[config.mk]
export PLATFORM = ihp-sg13g2
export DESIGN_NAME = pushable_object_mover
export DESIGN_NICKNAME = d
export VERILOG_FILES = /design/src/rtl/pushable_object_mover.sv
export SDC_FILE = /design/constraint.sdc
export NUM_CORES = 1
export LEC_CHECK = 0
export ABC_AREA = 1
export BUFFER_PORTS_ARGS = -buffer_cell sg13g2_buf_4
export CAP_MARGIN = 20
export CORE_MARGIN = 22
export CORE_UTILIZATION = 51
export CTS_CLUSTER_SIZE = 5
export DETAILED_ROUTE_END_ITERATION = 7
export MAX_ROUTING_LAYER = Metal4
export PLACE_DENSITY = 0.73
export SYNTH_ARGS = -nofsm -noshare
export SYNTH_HDL_FRONTEND = slang
export SYNTH_SLANG_ARGS = --single-unit
[constraint.sdc]
create_clock -name clk -period 2.67 [get_ports clk]
set_input_delay 0 -clock clk [delete_from_list [all_inputs] [get_ports clk]]
set_output_delay 0 -clock clk [all_outputs]
set_load 0.02 [all_outputs]
[src/rtl/pushable_object_mover.sv]
// Fixed-point mover for one pushable object (key, crate).
// IDLE/PUSH/PULL/BLOCKED motion FSM with border back-off and clamp.
module pushable_object_mover #(
  parameter int FRAC_BITS = 6,
  parameter int BACKOFF   = 64,
  parameter int POS_MAX_X = 639,
  parameter int POS_MAX_Y = 479,
  parameter int INIT_X    = 320,
  parameter int INIT_Y    = 240
) (
  input  logic               clk,
  input  logic               resetN,
  input  logic               startOfFrame,
  input  logic               loadPos,
  input  logic [10:0]        initX,
  input  logic [10:0]        initY,
  input  logic [3:0]         dirReq,
  input  logic signed [10:0] playerXspeed,
  input  logic signed [10:0] playerYspeed,
  input  logic               magnetMode,
  input  logic               hitPlayer,
  input  logic               hitWall,
  input  logic [3:0]         hitEdgeCode,
  output logic signed [10:0] topLeftX,
  output logic signed [10:0] topLeftY,
  output logic [3:0]         stopPlayer,
  output logic               moving
);

  localparam int PW = 11 + FRAC_BITS;
  localparam int SW = PW + 2;

  localparam logic [3:0] D_L = 4'b1000;
  localparam logic [3:0] D_U = 4'b0100;
  localparam logic [3:0] D_R = 4'b0010;
  localparam logic [3:0] D_D = 4'b0001;

  localparam logic signed [PW-1:0] RST_X =
    PW'(INIT_X * (2 ** FRAC_BITS));
  localparam logic signed [PW-1:0] RST_Y =
    PW'(INIT_Y * (2 ** FRAC_BITS));
  localparam int LIM_X = POS_MAX_X * (2 ** FRAC_BITS);
  localparam int LIM_Y = POS_MAX_Y * (2 ** FRAC_BITS);

  typedef enum logic [1:0] {
    S_IDLE,
    S_PUSH,
    S_PULL,
    S_BLOCKED
  } state_e;

  state_e                 state_q, state_d;
  logic [3:0]             dir_q, dir_d;
  logic signed [PW-1:0]   vel_x_q, vel_x_d;
  logic signed [PW-1:0]   vel_y_q, vel_y_d;
  logic signed [PW-1:0]   pos_x_q, pos_x_d;
  logic signed [PW-1:0]   pos_y_q, pos_y_d;
  logic [3:0]             stop_q, stop_d;

  logic [3:0]             cand;
  logic [3:0]             opp_dir;
  logic                   blk_entry;
  logic signed [SW-1:0]   sum_x;
  logic signed [SW-1:0]   sum_y;

  // Left<->Right and Up<->Down swap in {L,U,R,D} order.
  function automatic logic [3:0] opp(input logic [3:0] d);
    return {d[1], d[0], d[3], d[2]};
  endfunction

  function automatic logic signed [PW-1:0] sext(
    input logic signed [10:0] s
  );
    return {{(PW-11){s[10]}}, s};
  endfunction

  function automatic logic signed [PW-1:0] clamp(
    input logic signed [SW-1:0] v,
    input int                   lim
  );
    logic signed [PW-1:0] r;
    if (v < 0)
      r = '0;
    else if (v > lim)
      r = lim[PW-1:0];
    else
      r = v[PW-1:0];
    return r;
  endfunction

  assign opp_dir = opp(dir_q);

  // Contact edge picks the push direction; Left edge wins ties.
  always_comb begin
    cand = '0;
    if (hitEdgeCode[3])
      cand = D_R;
    else if (hitEdgeCode[2])
      cand = D_D;
    else if (hitEdgeCode[1])
      cand = D_L;
    else if (hitEdgeCode[0])
      cand = D_U;
  end

  always_comb begin
    state_d   = state_q;
    dir_d     = dir_q;
    vel_x_d   = vel_x_q;
    vel_y_d   = vel_y_q;
    pos_x_d   = pos_x_q;
    pos_y_d   = pos_y_q;
    stop_d    = stop_q;
    blk_entry = 1'b0;
    sum_x     = SW'(pos_x_q) + SW'(vel_x_q);
    sum_y     = SW'(pos_y_q) + SW'(vel_y_q);

    unique case (state_q)
      S_IDLE: begin
        vel_x_d = '0;
        vel_y_d = '0;
        if (hitPlayer && cand != 4'b0 && dirReq == cand) begin
          state_d = S_PUSH;
          dir_d   = cand;
          unique case (1'b1)
            cand[3]: vel_x_d = -sext(playerXspeed);
            cand[2]: vel_y_d = -sext(playerYspeed);
            cand[1]: vel_x_d =  sext(playerXspeed);
            cand[0]: vel_y_d =  sext(playerYspeed);
          endcase
        end
      end
      S_PUSH: begin
        if (hitWall && |(hitEdgeCode & dir_q)) begin
          blk_entry = 1'b1;
        end else if (dirReq == dir_q) begin
          state_d = S_PUSH;
        end else if (dirReq == opp_dir && magnetMode) begin
          state_d = S_PULL;
          dir_d   = opp_dir;
          vel_x_d = '0;
          vel_y_d = '0;
          unique case (1'b1)
            opp_dir[3]: vel_x_d = -sext(playerXspeed);
            opp_dir[2]: vel_y_d = -sext(playerYspeed);
            opp_dir[1]: vel_x_d =  sext(playerXspeed);
            opp_dir[0]: vel_y_d =  sext(playerYspeed);
            default: ;
          endcase
        end else begin
          state_d = S_IDLE;
          vel_x_d = '0;
          vel_y_d = '0;
        end
      end
      S_PULL: begin
        if (hitWall && |(hitEdgeCode & dir_q)) begin
          blk_entry = 1'b1;
        end else if (magnetMode && dirReq == dir_q) begin
          state_d = S_PULL;
        end else begin
          state_d = S_IDLE;
          vel_x_d = '0;
          vel_y_d = '0;
        end
      end
      S_BLOCKED: begin
        vel_x_d = '0;
        vel_y_d = '0;
        if (dirReq != 4'b0 && dirReq != dir_q) begin
          state_d = S_IDLE;
          stop_d  = '0;
        end
      end
    endcase

    // Back-off replaces integration on the blocking cycle.
    if (blk_entry) begin
      state_d = S_BLOCKED;
      vel_x_d = '0;
      vel_y_d = '0;
      stop_d  = dir_q;
      unique case (1'b1)
        dir_q[3]: pos_x_d = clamp(SW'(pos_x_q) + SW'(BACKOFF), LIM_X);
        dir_q[2]: pos_y_d = clamp(SW'(pos_y_q) + SW'(BACKOFF), LIM_Y);
        dir_q[1]: pos_x_d = clamp(SW'(pos_x_q) - SW'(BACKOFF), LIM_X);
        dir_q[0]: pos_y_d = clamp(SW'(pos_y_q) - SW'(BACKOFF), LIM_Y);
        default: ;
      endcase
    end else if (startOfFrame) begin
      pos_x_d = clamp(sum_x, LIM_X);
      pos_y_d = clamp(sum_y, LIM_Y);
    end

    if (loadPos) begin
      state_d = S_IDLE;
      dir_d   = '0;
      vel_x_d = '0;
      vel_y_d = '0;
      stop_d  = '0;
      pos_x_d = {initX, {FRAC_BITS{1'b0}}};
      pos_y_d = {initY, {FRAC_BITS{1'b0}}};
    end
  end

  always_ff @(posedge clk or negedge resetN) begin
    if (!resetN) begin
      state_q <= S_IDLE;
      dir_q   <= '0;
      vel_x_q <= '0;
      vel_y_q <= '0;
      pos_x_q <= RST_X;
      pos_y_q <= RST_Y;
      stop_q  <= '0;
    end else begin
      state_q <= state_d;
      dir_q   <= dir_d;
      vel_x_q <= vel_x_d;
      vel_y_q <= vel_y_d;
      pos_x_q <= pos_x_d;
      pos_y_q <= pos_y_d;
      stop_q  <= stop_d;
    end
  end

  assign topLeftX   = pos_x_q[PW-1:FRAC_BITS];
  assign topLeftY   = pos_y_q[PW-1:FRAC_BITS];
  assign stopPlayer = stop_q;
  assign moving     = (state_q == S_PUSH) || (state_q == S_PULL);

endmodule

==> out/results.tsv, run 1 <==
stage	metric	value	unit
run_status	outcome	finished with violations	
run_status	violations	max-fanout violations	
place	pre_cts_ws	366.9	ps
power	power.density	308.7	nW/um^2
synth	synth_top_area_cell	dfrbpq_1	
routing	routedWlPerCell	22.49	microns
clocking	cts_sinks	68	
sta	drv_slew	0	
worst_setup_path	regToRegStartpoint	pos_x_q[0]	
floorplanning	initial_core_util	0.5227	
global_route	antenna_found_initial	0	
place	hpwlAfterDp	21.63	mm
clocking	insertion_delay	290	ps
clocking	cts_tree	built	
routing	wl	26.99	mm
floorplanning	tap_cells	0	
floorplanning	io_pins	86	
floorplanning	die_x	198.8	microns
layout	area_delta_synth_final	18.67	%
synth	syn_avg_cell_area	11.35	sq um
sta	drv_fanout	1	
global_route	grt.busiest_layer	Metal2	
synth	ys_top_cells_by_area	dfrbpq_1, nand2_1, o21ai_1, inv_1, xnor2_1	
worst_hold_path	hold_class	primary input to flip-flop	
clocking	cts-buffers-inserted	17	
routing	initialDrtViolationCount	315	
worst_setup_path	critPathMaxStageDelay	220	ps
worst_setup_path	criticalPathCategory	flip-flop to flip-flop	
global_route	grt_max_degree	17	
sta	period_share	0.8818	
routing	drtPass1Iterations	4	
synth	ys_ff_latch	68	
synth	syn_inst	1076	
place	gp_congestion	0.6721	
sta	hold_slack	10.45	ps
global_route	grtUsageTotal	0.1296	
layout	final_cell_area	14500	sq um
power	comb_power_share	0.325	
run	drv_cap	0	
sta	worst_pin_slew	366.8	ps
layout	layout-drive-gt1-share	0.1442	
global_route	grt_util_metal2	0.2158	
place	place_inst	1132	
global_route	use_metal4	0.0004535	
worst_setup_path	crit_arrival	2530	ps
worst_setup_path	rr_worst_depth	26	
power	switching_share	0.3160	
power	vdd_drop_max	5.097	mV
clocking	h-tree-depth	4	
worst_setup_path	cp.required	2850	ps
power	power.internal	3060	uW
floorplanning	rows	40	
worst_setup_path	crit_top_cell	nand2_2	
worst_setup_path	rrSetupSlack	320	ps
synth	synth.distinct_cells	36	
clocking	post_cts_resized	0	
layout	n_antenna_cell	0	
sta	setup_viol	0	
layout	finalNonFillerCells	1200	
worst_setup_path	endpoint_kind	flip-flop	
sta	setup_slack	315.5	ps
routing	vias	6959	
floorplanning	dieArea	39510	sq um
synth	synthesis.area	12220	sq um
sta	hold_violations	0	
global_route	grt_pass1_vias	7088	
worst_setup_path	crit_start	pos_x_q[0]	
clocking	clock_path_buffers	2	
power	switchingPower	1414	uW
sta	max_slew_margin	0.8537	
clocking	clkTransAtPathRegs	30	ps
place	detailed_place.area	13050	sq um
sta	min_period	2354	ps
place	port_buffers	85	
routing	ant_nets	0	
clocking	root_buffer	buf_8	
power	power_frac_clock	0.290	
routing	remaining_drc_errors	0	
sta	max_freq	424.7	MHz
synth	yosys_warnings	1	
sta	rsz0062_at_grt	false	
routing	via_per_inst	5.799	
global_route	grt_pass1_wl	43.24	mm
synth	yosysSeqAreaShare	0.2727	
worst_setup_path	crit_slowest_cell	dfrbpq_1	
global_route	gr-usage-metal3	0.1628	
worst_setup_path	worstReg2RegEnd	pos_x_q[12]	
sta	skew	4.982	ps
worst_setup_path	crit_end	pos_x_q[12]	
floorplanning	die_height	198.8	microns
sta	fin_setup_tns	0	ps
floorplanning	core_area	23370	sq um
worst_setup_path	critPathLaunchType	flip-flop	
layout	final_nets	1249	
power	seqPwrFrac	0.385	
synth	synth_top_area_frac	0.2727	
synth	synthesis.nets	1135	
synth	synth-main-ff-cell	dfrbpq_1	
power	p_leak	0.6412	uW
global_route	grt_overflow	0	
worst_setup_path	cp_max_fo	7	
[Yosys cell counts, types with 3 or more instances]
| master | number |
|---|---|
| and2_1 | 5 |
| nand3b_1 | 4 |
| inv_2 | 7 |
| a21o_1 | 17 |
| buf_2 | 6 |
| a21oi_2 | 3 |
| inv_1 | 126 |
| nor4_1 | 5 |
| a21oi_1 | 66 |
| o21ai_1 | 91 |
| nor2b_2 | 3 |
| nor3_1 | 25 |
| a22oi_1 | 15 |
| and3_1 | 5 |
| nand2_1 | 246 |
| nor2b_1 | 15 |
| dfrbpq_1 | 68 |
| nand2_2 | 38 |
| nand2b_1 | 22 |
| inv_4 | 3 |
| nor2_2 | 8 |
| nand3_1 | 57 |
| nor2_1 | 83 |
| nand2b_2 | 5 |
| buf_8 | 5 |
| nand4_1 | 3 |
| a221oi_1 | 9 |
| xnor2_1 | 43 |
| buf_4 | 13 |
| nor3_2 | 4 |
| buf_1 | 46 |
| xor2_1 | 26 |
[kinds of logic after synthesis]
kind of cell	Yosys count	synth area share
and+or+nand+nor	531	0.3624
buffers and inverters	207	0.1211
AOI/OAI and AO/OA	201	0.1619
xor gates and xnor gates	69	0.08199
DFF	68	0.2727
[layer usage]
metal	wire length, microns	up-vias	share of wire
Metal1	-	3710	-
Metal4	986	0	0.037
Metal3	13140	153	0.49
Metal2	12860	3096	0.48
Metal5	0	-	0
[placed cells by master, fill, tap and decap left out, types with 5 or more instances in the layout]
cell / instances
a221oi_1: 9
nand2_2: 38
a21o_1: 17
nor2_1: 83
nand2b_1: 22
dfrbpq_1: 68
buf_16: 16
a22oi_1: 15
buf_1: 42
inv_1: 138
o21ai_1: 91
inv_2: 7
nor2b_1: 15
nor4_1: 5
and2_1: 5
nand3_1: 57
buf_4: 85
nand2_1: 246
dlygate4sd3_1: 39
nor2_2: 8
nand2b_2: 5
xor2_1: 26
nor3_1: 25
a21oi_1: 66
xnor2_1: 43
and3_1: 5
[sequential cells by signal, summed over array words and instances (netlist names)]
signal and cells:
dir_q 4, vel_y_q 12, vel_x_q 12, state_q 2, pos_x_q 17, stopPlayer 4, pos_y_q 17
[power groups by stage]
stage	Sequential, uW	Combinational, uW	Clock [uW]
after floorplan	1610	1180	0
after global placement	1730	1390	0
after detailed placement	1730	1400	0
after CTS	1720	1440	1320
after global routing	1740	1600	1360
final	1720	1460	1300
[critical path: cells and delay by family (launching register included)]
family / cells / cell delay (ps)
AOI/OAI and AO/OA: 2 / 240
xor gates and xnor gates: 1 / 160
buffers and inverters: 1 / 130
DFF: 1 / 220
and+or+nand+nor: 22 / 1490
[area by class of cell]
class	instances	area, sq um
clock buffers	17	749.3
clock inverters	12	65.32
multi-input cells	801	7406
fillers	1310	8872
repair buffers	166	2175
inverters	136	769.3
flip-flops and latches	68	3331
[timing repair]
item | CTS | global route
hold endpoints to repair | 47 | 0
hold buffers | 39 | 0
setup buffers | 0 | 0
[worst min-delay path by stage]
stage	end	start	depth (start not counted)	slack, ps
finish	vel_x_q[7]	playerXspeed[7]	5	10
global route	pos_y_q[13]	initY[7]	5	0.4
CTS	pos_y_q[13]	initY[7]	5	0.07
detailed placement	pos_y_q[15]	initY[9]	3	170
global placement	pos_y_q[16]	initY[10]	3	170
floorplan	dir_q[0]	resetN	0	100
[metrics by stage]
| step | utilization | power [uW] |
|---|---|---|
| 6_report | 0.6203 | 4475 |
| 5_1_grt | 0.6203 | 4705 |
| 4_1_cts | 0.6203 | 4481 |
| 3_5_place_dp | 0.5582 | 3134 |
| 3_3_place_gp | 0.5582 | 3122 |
| 2_1_floorplan | - | 2787 |
(Power assumes the default switching activity.)
==> run 2: changes to the inputs <==
- GPL_ROUTABILITY_DRIVEN: default -> 0
- REMOVE_ABC_BUFFERS: default -> 1
==> run 2 against run 1 <==
Effect of this change:
- the run still ends with max-fanout violations unresolved
- clock power barely moved
- sequential power is essentially flat
- register-to-register slack worse by 20 ps
- cell area is 0.39% higher
- critical path depth decreased by 1
==> out/results.tsv, run 2 (same netlist as run 1, synthesis figures left out) <==
stage	metric	value	unit
run_status	outcome	finished with violations	
run_status	violations	max-fanout violations	
clocking	root_buffer	buf_8	
clocking	insertion_delay	300	ps
floorplanning	die_height	198.8	microns
worst_setup_path	cp.required	2830	ps
worst_setup_path	crit_arrival	2540	ps
power	vdd_drop_max	8.769	mV
worst_setup_path	crit_top_cell	nand2_2	
layout	nFillCells	1311	
run	drv_cap	0	
floorplanning	initial_core_util	0.5227	
power	p_leak	0.6382	uW
worst_setup_path	critical_path_buf_inv_count	1	
routing	initialDrtViolationCount	375	
clocking	h-tree-depth	4	
power	power.density	308.1	nW/um^2
routing	ant_nets	0	
sta	min_period	2379	ps
place	hpwlAfterDp	21.48	mm
worst_setup_path	cp_max_fo	6	
worst_setup_path	criticalPathCategory	flip-flop to flip-flop	
global_route	grt_pass1_wl	43.52	mm
clocking	clock_path_buffers	2	
floorplanning	dieArea	39510	sq um
worst_hold_path	hold_end	pos_x_q[6]	
global_route	grtUsageTotal	0.1296	
power	power	4483	uW
worst_hold_path	min_from	initX[0]	
global_route	grt_pass1_vias	7081	
place	port_buffers	85	
floorplanning	core_area	23370	sq um
routing	routedWlPerCell	22.41	microns
layout	top_regs	pos_x_q: 17 flops, pos_y_q: 17 flops	
floorplanning	tap_cells	0	
global_route	grt_max_degree	17	
worst_hold_path	hold_depth	5	
sta	hold_violations	0	
clocking	post-cts-setup-buffers	0	
sta	period_share	0.8909	
floorplanning	die_x	198.8	microns
sta	drv_fanout	1	
sta	setup_viol	0	
sta	max_slew_margin	0.8544	
clocking	cts-buffers-inserted	17	
routing	remaining_drc_errors	0	
clocking	clkTransAtPathRegs	30	ps
layout	n_antenna_cell	0	
sta	rsz0062_at_grt	false	
floorplanning	rows	40	
global_route	antenna_found_initial	0	
worst_hold_path	hold_class	primary input to flip-flop	
worst_setup_path	regToRegStartpoint	pos_x_q[0]	
worst_setup_path	critPathLaunchType	flip-flop	
sta	drv_slew	0	
clocking	cts_sinks	68	
routing	wl	26.98	mm
clocking	post_cts_resized	0	
worst_setup_path	critPathMaxStageDelay	220	ps
worst_setup_path	worstReg2RegEnd	pos_x_q[1]	
routing	via_per_inst	5.895	
sta	worst_pin_slew	365.2	ps
clocking	hold_buffers	42	
floorplanning	io_pins	86	
worst_setup_path	crit_slowest_cell	dfrbpq_1	
worst_setup_path	endpoint_kind	flip-flop	
routing	drtPass1Iterations	5	
routing	vias	7098	
global_route	grt_overflow	0	
worst_setup_path	cp_top_family	simple AND/OR/NAND/NOR gates	
sta	skew	5.678	ps
layout	area_delta_synth_final	19.13	%
clocking	cts_tree	built	
layout	layout_commonest_cell	nand2_1	
worst_setup_path	rr_worst_depth	25	
sta	max_freq	420.4	MHz
layout	final_nets	1253	
sta	fin_setup_tns	0	ps
layout	layout-drive-gt1-share	0.1437	
worst_setup_path	rrSetupSlack	290	ps
layout	final_cell_mix	nand2_1, inv_1, o21ai_1	
-- run 2: final cells by class --
| type | count | area (sq um) | area share |
|---|---|---|---|
| Multi-Input combinational cell | 801 | 7406 | 0.5089 |
| Clock buffer | 17 | 749.3 | 0.05149 |
| Sequential cell | 68 | 3331 | 0.2289 |
| Timing Repair Buffer | 170 | 2232 | 0.1533 |
| Inverter | 136 | 769.3 | 0.05286 |
| Clock inverter | 12 | 65.32 | 0.004488 |
-- run 2: worst reg2reg max path, stage delays in order, from the launching register on --
cell and delay [ps]:
dfrbpq_1 220, nand2_2 80, o21ai_1 160, nand2_2 70, nand3_1 50, nand2_2 80, a21oi_2 90, nand2_1 60
nand2_1 50, nand3_1 90, nand2_2 60, nand2_2 60, nand2_2 40, nand3_1 110, nand2_2 50, nand3_1 120
nand2_2 60, nand2_1 60, xnor2_1 160, nand2_2 90, nand2_2 40, nand2b_2 50, nand2_2 50, buf_1 130
nand2_2 120, o21ai_1 100
-- run 2: routing by layer --
layer   routed length, microns  GRT usage  vias to the layer above
Metal5                       0          -                        -
Metal4                     931   0.001361                        0
Metal3                   12550     0.1547                      170
Metal2                   13500     0.2252                     3211
Metal1                       -          -                     3717
-- run 2: how the worst max path moves through the flow --
stage	start	endpoint	slack [ps]	cells past startpoint
floorplan	pos_x_q[6]	pos_x_q[0]	670	18
global placement	pos_x_q[0]	pos_x_q[7]	350	25
detailed placement	pos_x_q[0]	pos_x_q[1]	320	25
CTS	pos_x_q[0]	pos_x_q[1]	280	25
global route	pos_x_q[0]	pos_x_q[3]	30	25
finish	pos_x_q[0]	pos_x_q[1]	290	25
-- run 2: where the power goes --
group	internal, uW	switching [uW]
registers	1560	147
logic	592	874
clock network	909	398
-- run 2: stage by stage --
stage            util  hold slack, ps  cells  instance area [sq um]  setup WS, ps
5_1_grt        0.6227           12.23   1204                  14550         32.95
4_1_cts        0.6227           5.111   1204                  14550         282.1
2_1_floorplan       -           82.40   1005                  11510         667.5
3_5_place_dp   0.5585           172.2   1133                  13050         315.9
6_report       0.6227           17.26   1204                  14550         291.3
3_3_place_gp   0.5585           178.5   1133                  13050         345.6
